File: config.mk
export PLATFORM = asap7
export DESIGN_NAME = lsu_store_queue_flat
export DESIGN_NICKNAME = d
export VERILOG_FILES = /design/src/rtl/lsu_store_queue_pkg.sv /design/src/rtl/lsu_store_queue_if.sv /design/src/rtl/lsu_store_queue_sq_fwd_match.sv /design/src/rtl/lsu_store_queue.sv /design/src/flat_wrapper.sv
export SDC_FILE = /design/constraint.sdc
export NUM_CORES = 1
export LEC_CHECK = 0
export BUFFER_PORTS_ARGS = -buffer_cell BUFx2_ASAP7_75t_R
export CORE_AREA = 1.2 1.2 18.8 19
export CORNER = BC
export CTS_CLUSTER_DIAMETER = 20
export CTS_CLUSTER_SIZE = 28
export DETAILED_ROUTE_END_ITERATION = 10
export DIE_AREA = 0 0 20 20.2
export PLACE_DENSITY = 0.68
export SLEW_MARGIN = 20
export SYNTH_ARGS = -nofsm -noshare
export SYNTH_HDL_FRONTEND = slang
export SYNTH_SLANG_ARGS = --single-unit
File: constraint.sdc
# times in ps, capacitances in fF
create_clock -name clk -period 418 [get_ports clk]
set_input_delay 0 -clock clk [delete_from_list [all_inputs] [get_ports clk]]
set_output_delay 0 -clock clk [all_outputs]
set_load 0.5 [all_outputs]
File: src/rtl/lsu_store_queue_pkg.sv
// Shared defaults and the entry record for the LSU store queue.
package lsu_store_queue_pkg;
  localparam int SQ_DEPTH = 4;
  localparam int SQ_AW    = 16;
  localparam int SQ_DW    = 16;

  typedef struct packed {
    logic [SQ_AW-1:0] addr;
    logic [SQ_DW-1:0] data;
  } sq_entry_t;
endpackage

File: src/rtl/lsu_store_queue_if.sv
// Store-queue bus bundle: RMW writeback, scheduler store, load probe, memory write port.
interface lsu_store_queue_if #(
  parameter int AW = lsu_store_queue_pkg::SQ_AW,
  parameter int DW = lsu_store_queue_pkg::SQ_DW
);
  logic          rmw_data_rdy;
  logic [AW-1:0] rmw_addr;
  logic [DW-1:0] rmw_data;
  logic          rmw_hold;
  logic          st_valid;
  logic [AW-1:0] st_addr;
  logic [DW-1:0] st_data;
  logic          st_ready;
  logic [AW-1:0] ld_addr;
  logic          ld_hit;
  logic [DW-1:0] ld_fwd_data;
  logic          mem_wr_req;
  logic [AW-1:0] mem_addr;
  logic [DW-1:0] mem_data_out;
  logic          mem_wr_ack;

  modport slave (
    input  rmw_data_rdy, rmw_addr, rmw_data, st_valid, st_addr, st_data, ld_addr, mem_wr_ack,
    output rmw_hold, st_ready, ld_hit, ld_fwd_data, mem_wr_req, mem_addr, mem_data_out
  );
  modport master (
    output rmw_data_rdy, rmw_addr, rmw_data, st_valid, st_addr, st_data, ld_addr, mem_wr_ack,
    input  rmw_hold, st_ready, ld_hit, ld_fwd_data, mem_wr_req, mem_addr, mem_data_out
  );
endinterface

File: src/rtl/lsu_store_queue_sq_fwd_match.sv
// Load-forwarding match: scans valid entries oldest to youngest, last match wins.
module sq_fwd_match #(
  parameter int DEPTH = 4,
  parameter int AW    = 16,
  parameter int DW    = 16,
  localparam int PW   = $clog2(DEPTH),
  localparam int CW   = PW + 1
) (
  input  logic [AW-1:0]             ld_addr,
  input  logic [DEPTH-1:0][AW-1:0]  addrs,
  input  logic [DEPTH-1:0][DW-1:0]  datas,
  input  logic [PW-1:0]             head,
  input  logic [CW-1:0]             count,
  output logic                      hit,
  output logic [DW-1:0]             data
);
  logic [DEPTH-1:0] match;
  logic [PW-1:0]    idx;

  for (genvar g = 0; g < DEPTH; g++) begin : g_lane
    assign match[g] = addrs[g] == ld_addr;
  end

  always_comb begin
    hit  = 1'b0;
    data = '0;
    idx  = '0;
    for (int i = 0; i < DEPTH; i++) begin
      idx = head + PW'(i);
      if (CW'(i) < count && match[idx]) begin
        hit  = 1'b1;
        data = datas[idx];
      end
    end
  end
endmodule

File: src/rtl/lsu_store_queue.sv
// Circular store queue: RMW-priority enqueue, in-order drain to memory, youngest-match load forwarding.
module lsu_store_queue
  import lsu_store_queue_pkg::*;
#(
  parameter int DEPTH = SQ_DEPTH,
  parameter int AW    = SQ_AW,
  parameter int DW    = SQ_DW,
  localparam int PW   = $clog2(DEPTH),
  localparam int CW   = PW + 1
) (
  input  logic            clk,
  input  logic            rst_n,
  lsu_store_queue_if.slave sq,
  output logic            sq_empty,
  output logic            sq_full,
  output logic [CW-1:0]   sq_count
);
  logic [PW-1:0]            head_q, tail_q;
  logic [CW-1:0]            count_q;
  logic [DEPTH-1:0][AW-1:0] addr_mem;
  logic [DEPTH-1:0][DW-1:0] data_mem;
  logic                     enq, deq;
  logic [AW-1:0]            enq_addr;
  logic [DW-1:0]            enq_data;

  assign sq_full  = count_q == CW'(DEPTH);
  assign sq_empty = count_q == '0;
  assign sq_count = count_q;

  // Full refuses enqueue even when the head drains this same cycle.
  assign enq      = ~sq_full & (sq.rmw_data_rdy | sq.st_valid);
  assign deq      = sq.mem_wr_ack & ~sq_empty;
  assign enq_addr = sq.rmw_data_rdy ? sq.rmw_addr : sq.st_addr;
  assign enq_data = sq.rmw_data_rdy ? sq.rmw_data : sq.st_data;

  assign sq.rmw_hold     = sq.rmw_data_rdy & sq_full;
  assign sq.st_ready     = ~sq_full & ~sq.rmw_data_rdy;
  assign sq.mem_wr_req   = ~sq_empty;
  assign sq.mem_addr     = sq_empty ? '0 : addr_mem[head_q];
  assign sq.mem_data_out = sq_empty ? '0 : data_mem[head_q];

  always_ff @(posedge clk) begin
    if (!rst_n) begin
      head_q  <= '0;
      tail_q  <= '0;
      count_q <= '0;
    end else begin
      if (enq) tail_q <= tail_q + PW'(1);
      if (deq) head_q <= head_q + PW'(1);
      count_q <= count_q + CW'(enq) - CW'(deq);
    end
  end

  // Payload storage is never reset; every read is qualified by count.
  always_ff @(posedge clk) begin
    if (enq) begin
      addr_mem[tail_q] <= enq_addr;
      data_mem[tail_q] <= enq_data;
    end
  end

  sq_fwd_match #(.DEPTH(DEPTH), .AW(AW), .DW(DW)) u_fwd (
    .ld_addr (sq.ld_addr),
    .addrs   (addr_mem),
    .datas   (data_mem),
    .head    (head_q),
    .count   (count_q),
    .hit     (sq.ld_hit),
    .data    (sq.ld_fwd_data)
  );
endmodule
File: src/flat_wrapper.sv
// flat-port wrapper written by rule: the top's interface ports become plain ports
module lsu_store_queue_flat import lsu_store_queue_pkg::*;
#(
  parameter int DEPTH = SQ_DEPTH,
  parameter int AW    = SQ_AW,
  parameter int DW    = SQ_DW,
  localparam int PW   = $clog2(DEPTH),
  localparam int CW   = PW + 1
)
  (clk, rst_n, sq_empty, sq_full, sq_count, sq_rmw_data_rdy, sq_rmw_addr, sq_rmw_data, sq_st_valid, sq_st_addr, sq_st_data, sq_ld_addr, sq_mem_wr_ack, sq_rmw_hold, sq_st_ready, sq_ld_hit, sq_ld_fwd_data, sq_mem_wr_req, sq_mem_addr, sq_mem_data_out);
  lsu_store_queue_if #(.AW(AW), .DW(DW)) sq_i ();
  input  logic clk;
  input  logic rst_n;
  output logic sq_empty;
  output logic sq_full;
  output logic [CW-1:0] sq_count;
  input wire logic [$bits(sq_i.rmw_data_rdy)-1:0] sq_rmw_data_rdy;
  input wire logic [$bits(sq_i.rmw_addr)-1:0] sq_rmw_addr;
  input wire logic [$bits(sq_i.rmw_data)-1:0] sq_rmw_data;
  input wire logic [$bits(sq_i.st_valid)-1:0] sq_st_valid;
  input wire logic [$bits(sq_i.st_addr)-1:0] sq_st_addr;
  input wire logic [$bits(sq_i.st_data)-1:0] sq_st_data;
  input wire logic [$bits(sq_i.ld_addr)-1:0] sq_ld_addr;
  input wire logic [$bits(sq_i.mem_wr_ack)-1:0] sq_mem_wr_ack;
  output wire logic [$bits(sq_i.rmw_hold)-1:0] sq_rmw_hold;
  output wire logic [$bits(sq_i.st_ready)-1:0] sq_st_ready;
  output wire logic [$bits(sq_i.ld_hit)-1:0] sq_ld_hit;
  output wire logic [$bits(sq_i.ld_fwd_data)-1:0] sq_ld_fwd_data;
  output wire logic [$bits(sq_i.mem_wr_req)-1:0] sq_mem_wr_req;
  output wire logic [$bits(sq_i.mem_addr)-1:0] sq_mem_addr;
  output wire logic [$bits(sq_i.mem_data_out)-1:0] sq_mem_data_out;
  assign sq_i.rmw_data_rdy = sq_rmw_data_rdy;
  assign sq_i.rmw_addr = sq_rmw_addr;
  assign sq_i.rmw_data = sq_rmw_data;
  assign sq_i.st_valid = sq_st_valid;
  assign sq_i.st_addr = sq_st_addr;
  assign sq_i.st_data = sq_st_data;
  assign sq_i.ld_addr = sq_ld_addr;
  assign sq_i.mem_wr_ack = sq_mem_wr_ack;
  assign sq_rmw_hold = sq_i.rmw_hold;
  assign sq_st_ready = sq_i.st_ready;
  assign sq_ld_hit = sq_i.ld_hit;
  assign sq_ld_fwd_data = sq_i.ld_fwd_data;
  assign sq_mem_wr_req = sq_i.mem_wr_req;
  assign sq_mem_addr = sq_i.mem_addr;
  assign sq_mem_data_out = sq_i.mem_data_out;
  lsu_store_queue #(.DEPTH(DEPTH), .AW(AW), .DW(DW)) u_core (.clk(clk), .rst_n(rst_n), .sq(sq_i), .sq_empty(sq_empty), .sq_full(sq_full), .sq_count(sq_count));
endmodule
==> key figures, run 1 <==
Timing
  • Slew Viols, Final: 0
  • Actual slew at the worst max-slew pin: between 200 and 250 ps
  • # setup viols final: 0
  • Clock skew: between 4 and 5 ps
  • Slew margin rel.: 0.328
  • Period utilization: 0.901
  • Final hold violations: 0
  • FMAX: roughly 2700 MHz
  • Total Negative Setup Slacks: 0 ps
  • RSZ-0062 raised after global routing: false
  • Minimum clock period: 377 ps

Logic synthesis
  • Number of synthesis warnings: 1
  • Sequential share of the synthesized area: 0.287
  • Main synth FF type: DFFHQNx1
  • Netlist cell types: 32
  • FFs w/ async S/R, synth: 0
  • Flops & latches, synth: 135
  • Post-Synthesis Cells: 1155
  • Syn Nets: 1241
  • Netlist Area Pre-Place: 137 µm²
  • Avg Inst Size Synth: 0.119 µm²

Clock tree
  • CTS tree: built
  • Post-CTS Setup Inserts: 0
  • H-Tree Level Count: 4
  • TritonCTS Buffers: 17
  • Maximum clock path buffer count: 2
  • Sinks on Clock Net: roughly 140
  • Worst-path clk slew: roughly 11 ps
  • Worst skew pair latency: approximately 62 ps
  • Root Driver: BUFx4

Drt
  • WL final: 3330 µm
  • Via Count: 11100
  • Iter 0 DRT Violations: 246
  • Number of vias per cell: 7.17
  • Drc violations: 0
  • DR WL/cell: about 2.1 µm
  • DRT Pass-1 Iters: 3
  • Post-DRT Antenna Nets: 0

Critical path
  • Crit-path max FO: 16
  • Crit path arrival time: 377 ps
  • CP Class: reg -> out
  • FF-to-FF setup slack: 108 ps
  • CP startpoint: u_core.addr_mem[54]
  • Worst endpoint required time: around 420 ps
  • Worst flop-to-flop path startpoint: u_core.sq_count[1]
  • Startpoint Class: register
  • Crit. End Element: output pin
  • Critical R2R Capture: u_core.data_mem[7]
  • Reg2reg path depth: 8

Finish
  • Final core occ: 0.531
  • Total Nets Final: 1498
  • Antenna diodes: 0
  • Share of layout cells above drive strength 1: 0.570
  • Area growth from synthesis to layout: 19.2%
  • Finished Layout Cells: 1549

Place
  • Post-DP HPWL: 2270 µm
  • # placed instances: between 1000 and 1500
  • Port bufs: 141
  • Placer Congestion: 0.560

Power
  • Static leakage: 0.110 µW
  • VDD IR max: approximately 6 mV
  • Pwr Density: 23800 nW/µm²

Job
  • Max-Cap Viols: 0

Global routing
  • First-pass GRT wire length: roughly 5200 µm
  • GRT Util Overall: 0.0986
  • Largest net degree at the start of global routing: 108
  • Vias in the first global route: 9837
  • Total grt overflow: 0

Worst hold path
  • Hold Crit Class: in -> reg
  • Hold path cells: 6
  • HP Start: rst_n
  • Worst hold endpoint: u_core.head_q[1]

Floorplan
  • Num rows: 65
  • Initial Util: 0.445
  • Die Ht: 20.2 µm
  • Die ar.: 404 µm²
  • Core area: slightly above 300 µm²
  • Ports: 142
  • Die X-Extent: 20 µm

Run status
  • Outcome: complete, no violations
## routing by layer
layer | track usage | routed length, µm
M2 | 0.250 | 1460
M7 | 0 | 0
M4 | 0.0308 | 305
M6 | 0 | 0
M5 | 0.0234 | 90
M3 | 0.178 | 1470
## area by class of cell
cell class,instances,area (µm²)
clock buffers,24,4.61
well taps,130,3.79
fillers,1646,144
multi-input cells,861,88.2
flip-flops and latches,135,39.4
repair buffers,327,24.3
clock inverters,2,0.146
inverters,70,3.08
## power by group
part	internal [µW]	total, µW	switching (µW)
clock	307	496	189
combinational	1310	2170	854
sequential	945	1230	287
## state kept, by name, summed over array words and instances, names as in the netlist
signal,count
u_core.data_mem,64
u_core.head_q,2
u_core.addr_mem,64
u_core.tail_q,2
u_core.sq_count,3
## kinds of logic after synthesis
group / share of synthesized area
AO/OA/AOI/OAI: 0.319
AND/OR/NAND/NOR: 0.243
buffers and inverters: 0.0704
flip-flops: 0.287
XOR/XNOR: 0.0796
adder cells (fa/ha/maj): 0.00149
## worst max path at each step
| stage | endpoint | slack [ps] |
|---|---|---|
| after floorplan | u_core.sq_count[2] | 164 |
| after global placement | sq_ld_fwd_data[1] | 111 |
| after detailed placement | sq_ld_fwd_data[1] | 110 |
| after CTS | sq_ld_fwd_data[1] | 40 |
| after global routing | sq_ld_fwd_data[1] | 30 |
| final | sq_ld_fwd_data[1] | 41 |
## through the flow
stage | hold slack, ps | cell area (µm²) | total power [µW] | setup slack, ps
5_1_grt | 0.576 | 164 | 4030 | 29.7
4_1_cts | 0.198 | 164 | 3890 | 40.1
2_1_floorplan | -0.538 | 137 | 2990 | 164
3_5_place_dp | 19.2 | 146 | 3300 | 110
3_3_place_gp | 19.0 | 146 | 3290 | 111
6_report | 2.54 | 164 | 3900 | 41.5
## repair_timing
action | CTS | global route
gates resized for setup | 0 | 0
endpoints found under the hold margin | 135 | 0
hold buffers | 171 | 0
## critical path, cell delays in order, from the launching register on
cell	delay (ps)
DFFHQNx1	45
XNOR2x2	28
OR4x1	31
NOR2x1	13
AND5x1	30
OR4x2	17
AOI221x1	62
AO32x1	46
OA211x2	23
BUFx2	14
## cell usage in the layout, fill, tap and decap left out, types with 2 or more instances in the layout
cell      count
OR4x1        14
AND4x1        6
AO21x1       84
INVx1        69
BUFx12        4
XOR2x2        8
BUFx3        11
INVx3         2
OA211x2      86
AO221x1      15
BUFx2       313
AO22x1        4
XNOR2x2      59
BUFx10       16
AND2x2       67
OAI21x1       4
OA33x2        2
OR3x2         4
NOR2x1       24
BUFx6f        4
OR2x2        10
NAND2x1     227
AND3x1       10
DFFHQNx1    133
BUFx4f        2
AOI21x1       5
OA21x2      215
OR3x1         8
## Yosys cell counts, types with 6 or more instances
cell	n	area share
AND2x2	67	0.043
AND3x1	10	0.0064
AND4x1	6	0.0045
AO21x1	84	0.054
AO221x1	15	0.016
BUFx2	86	0.046
DFFHQNx1	135	0.29
INVx1	70	0.022
NAND2x1	227	0.14
NOR2x1	24	0.015
OA211x2	86	0.073
OA21x2	215	0.16
OR2x2	10	0.0064
OR3x1	12	0.0077
OR4x1	14	0.010
XNOR2x2	59	0.069
XOR2x2	8	0.0094
Power figures use the tool's default switching activity.
==> run 2, diff against run 1 <==
--- a/config.mk
+++ b/config.mk
@@ -5,13 +5,14 @@
 export SDC_FILE = /design/constraint.sdc
 export NUM_CORES = 1
 export LEC_CHECK = 0
+export ABC_AREA = 1
 export BUFFER_PORTS_ARGS = -buffer_cell BUFx2_ASAP7_75t_R
-export CORE_AREA = 1.2 1.2 18.8 19
+export CORE_AREA = 1.2 1.2 19 19.2
 export CORNER = BC
 export CTS_CLUSTER_DIAMETER = 20
 export CTS_CLUSTER_SIZE = 28
 export DETAILED_ROUTE_END_ITERATION = 10
-export DIE_AREA = 0 0 20 20.2
+export DIE_AREA = 0 0 20.2 20.4
 export PLACE_DENSITY = 0.68
 export SLEW_MARGIN = 20
 export SYNTH_ARGS = -nofsm -noshare
==> run 2 against run 1 <==
Against the previous run:
- die area increased by 2.0%
- total power increased by 7.2%
- clock power increased by 2%
- sequential cell count unchanged
- sequential power barely moved
- critical path depth grew 1
- fmax grew 6.2%
- utilization down 0.077 points
- global-route usage fell by 0.23 points
- register-to-register slack worse by 21 ps
==> key figures, run 2 <==
Logic synthesis
  • Post-Synthesis Cells: 1201 (was 1155)
  • Top cell type's share of synthesized area: 0.280 (was 0.287)
  • Flops & latches, synth: 135 (unchanged)
  • Leading post-synthesis cells by cell area: DFFHQNx1 28%, AO21x1 20%, NOR2x1 12% (was DFFHQNx1 29%, OA21x2 16%, NAND2x1 14%)
  • Sequential share of the synthesized area: 0.280 (was 0.287)
  • Main synth FF type: DFFHQNx1 (unchanged)
  • Netlist cell types: 28 (was 32)
  • Syn Nets: 1287 (was 1241)
  • Synth area leader: DFFHQNx1 (unchanged)
  • Synth top cells by count: 324 x AO21x1, 185 x NOR2x1, 135 x DFFHQNx1 (was 227 x NAND2x1, 215 x OA21x2, 135 x DFFHQNx1)
  • Most frequent cell after synthesis: AO21x1 (was NAND2x1)
  • FFs w/ async S/R, synth: 0 (unchanged)
  • Netlist Area Pre-Place: 141 µm² (was 137 µm²)
  • Number of synthesis warnings: 1 (unchanged)
  • Avg Inst Size Synth: 0.117 µm² (was 0.119 µm²)

Drt
  • Number of vias per cell: 6.90 (was 7.17)
  • Via Count: 11100 (about the same)
  • M4 Routed Length: 289 µm (was 305 µm)
  • Iter 0 DRT Violations: 246 (unchanged)
  • WL final: 3260 µm (was 3330 µm)
  • DR WL M3: 1410 µm (was 1470 µm)
  • Post-DRT Antenna Nets: 0 (unchanged)
  • DRT Pass-1 Iters: 4 (was 3)
  • DR WL/cell: 2.03 µm (was 2.15 µm)
  • Drc violations: 0 (unchanged)
  • WL M2: 1460 µm (about the same)

Critical path
  • Startpoint Class: register (unchanged)
  • Critical Path End: sq_ld_fwd_data[11] (was sq_ld_fwd_data[1])
  • Worst flop-to-flop path startpoint: u_core.sq_count[2] (was u_core.sq_count[1])
  • Crit. End Element: output pin (unchanged)
  • CP Class: reg -> out (unchanged)
  • Worst endpoint required time: 418 ps (about the same)
  • CP startpoint: u_core.head_q[0] (was u_core.addr_mem[54])
  • Crit-path max FO: 56 (was 16)
  • FF-to-FF setup slack: 87 ps (was 108 ps)
  • Crit path arrival time: 354 ps (was 377 ps)
  • Reg2reg path depth: 12 (was 8)
  • Critical R2R Capture: u_core.data_mem[23] (was u_core.data_mem[7])

Clock tree
  • Hold buffer count at cts: 175 (was 171)
  • H-Tree Level Count: 4 (unchanged)
  • CTS tree: built (unchanged)
  • TritonCTS Buffers: 17 (unchanged)
  • Sinks on Clock Net: 135 (unchanged)
  • Post-CTS Setup Inserts: 0 (unchanged)
  • Root Driver: BUFx4 (unchanged)
  • Worst-path clk slew: 11 ps (about the same)
  • Maximum clock path buffer count: 2 (unchanged)
  • Number of instances resized during post-cts repair: 0 (unchanged)
  • Worst skew pair latency: 62 ps (about the same)

Job
  • Max-Cap Viols: 0 (unchanged)

Worst hold path
  • Hold Crit Class: in -> reg (unchanged)
  • HP Start: sq_rmw_addr[12] (was rst_n)

Power
  • Sequential power share: 0.287 (was 0.316)
  • Sw power: 1660 µW (was 1330 µW)
  • Switch share: 0.397 (was 0.342)
  • Internal Pwr Total: 2520 µW (was 2570 µW)
  • Clk network pwr share: 0.121 (was 0.127)
  • Pwr Density: 25000 nW/µm² (was 23800 nW/µm²)
  • VDD IR max: 7.06 mV (was 5.84 mV)
  • Comb power frac: 0.592 (was 0.556)
  • Static leakage: 0.106 µW (was 0.110 µW)

Timing
  • Period utilization: 0.848 (was 0.901)
  • # setup viols final: 0 (unchanged)
  • FMAX: 2820 MHz (was 2660 MHz)
  • Clock skew: 4.88 ps (was 4.08 ps)
  • Minimum clock period: 354 ps (was 377 ps)
  • RSZ-0062 raised after global routing: false (unchanged)
  • Total Negative Setup Slacks: 0 ps (unchanged)
  • Slew Viols, Final: 0 (unchanged)
  • Slew margin rel.: 0.462 (was 0.328)
  • Final hold violations: 0 (unchanged)
  • Actual slew at the worst max-slew pin: 172 ps (was 215 ps)

Place
  • Post-DP HPWL: 2300 µm (was 2270 µm)
  • Port bufs: 141 (unchanged)
  • Cell Area, Placed: 149 µm² (was 146 µm²)
  • Placer Congestion: 0.556 (was 0.560)

Global routing
  • Total grt overflow: 0 (unchanged)
  • Most Crowded Layer GR: M2 (unchanged)
  • GRT Util Overall: 0.0963 (was 0.0986)
  • First-pass GRT wire length: 5130 µm (was 5150 µm)
  • GR Util M2: 0.247 (was 0.250)
  • Largest net degree at the start of global routing: 111 (was 108)
  • M3 Track Usage GR: 0.175 (was 0.178)
  • Vias in the first global route: 10100 (was 9837)
  • M4 Use GR: 0.0262 (was 0.0308)

Finish
  • Fill count: 1640 (was 1646)
  • Total Nets Final: 1551 (was 1498)
  • Antenna diodes: 0 (unchanged)
  • Share of layout cells above drive strength 1: 0.383 (was 0.570)
  • Commonest non-fill, non-tap cell in the layout: BUFx2 (unchanged)
  • Commonest cells after routing, fill and taps aside: 325 x BUFx2, 324 x AO21x1, 185 x NOR2x1, 134 x DFFHQNx1, 116 x AND2x2 (was 313 x BUFx2, 227 x NAND2x1, 215 x OA21x2, 133 x DFFHQNx1, 86 x OA211x2)
  • Area growth from synthesis to layout: 18.9% (was 19.2%)
  • Design area: 167 µm² (was 164 µm²)
  • Final core occ: 0.530 (was 0.531)

Floorplan
  • Initial Util: 0.446 (was 0.445)
  • Num rows: 66 (was 65)
  • Die X-Extent: 20.2 µm (was 20 µm)
  • Die Ht: 20.4 µm (was 20.2 µm)
  • Ports: 142 (unchanged)
  • Core area: 316 µm² (was 308 µm²)
  • Die ar.: 412 µm² (was 404 µm²)

Run status
  • Outcome: complete, no violations (unchanged)
[run 2: changes by cell type after synthesis, moves of 36 or more]
cell / change
XNOR2x2: -59
OAI21x1: +36
OA21x2: -211
AO21x1: +240
NAND2x1: -133
NOR2x1: +161
INVx1: -42
OA211x2: -85
XOR2x2: +58
AND2x2: +49
AOI21x1: +65
[run 2: per-stage QoR]
step / setup slack [ps] / total power [µW] / std cells / hold WS (ps)
6_report: 63.5 / 4180 / 1609 / 1.44
5_1_grt: 49.0 / 4330 / 1609 / 0.0902
4_1_cts: 65.9 / 4180 / 1606 / 0.121
3_5_place_dp: 118 / 3580 / 1400 / 22.7
3_3_place_gp: 123 / 3560 / 1400 / 22.4
2_1_floorplan: 182 / 3240 / 1201 / -1.25
[run 2: critical path, cell delays in order (launching register included)]
cell and delay, ps:
DFFHQNx2 48, INVx2 53, BUFx6f 35, NOR2x1 16, AO21x1 23, NOR2x1 9
AO21x1 20, NOR3x1 16, OAI21x1 13, NAND2x1 7, BUFx2 13
[run 2: power groups by stage]
stage	registers, µW	logic (µW)	clock network [µW]
after floorplan	1170	2070	0
after global placement	1210	2350	0
after detailed placement	1210	2370	0
after CTS	1190	2470	511
after global routing	1210	2590	526
final	1200	2470	507
[run 2: per-layer routing]
layer	vias up	share of wire
M1	4499	-
M2	5936	0.45
M3	567	0.43
M4	96	0.089
M5	0	0.032
M6	0	0
M7	-	0
[run 2: worst min path at each step]
stage                          endpoint  slack (ps)  cells after the start
finish              u_core.addr_mem[60]           1                      6
global route        u_core.addr_mem[61]        0.09                      6
detailed placement     u_core.head_q[0]          23                      3
CTS                 u_core.addr_mem[58]         0.1                      6
floorplan              u_core.head_q[0]          -1                      2
global placement       u_core.head_q[0]          22                      3
[run 2: layout make-up]
class                   count  area (µm²)  area share
flip-flops and latches    135        39.4       0.235
clock buffers              31        5.09      0.0304
well taps                 132        3.85      0.0230
repair buffers            330        24.5       0.146
inverters                  35        1.74      0.0104
multi-input cells         946        92.8       0.554
[run 2: logic make-up after synthesis]
group / Yosys count / synth area share
AOI/OAI and AO/OA: 440 / 0.298
xor gates and xnor gates: 66 / 0.0752
adders and majority gates: 1 / 0.00145
buffers and inverters: 120 / 0.0613
DFF: 135 / 0.280
and+or+nand+nor: 439 / 0.285
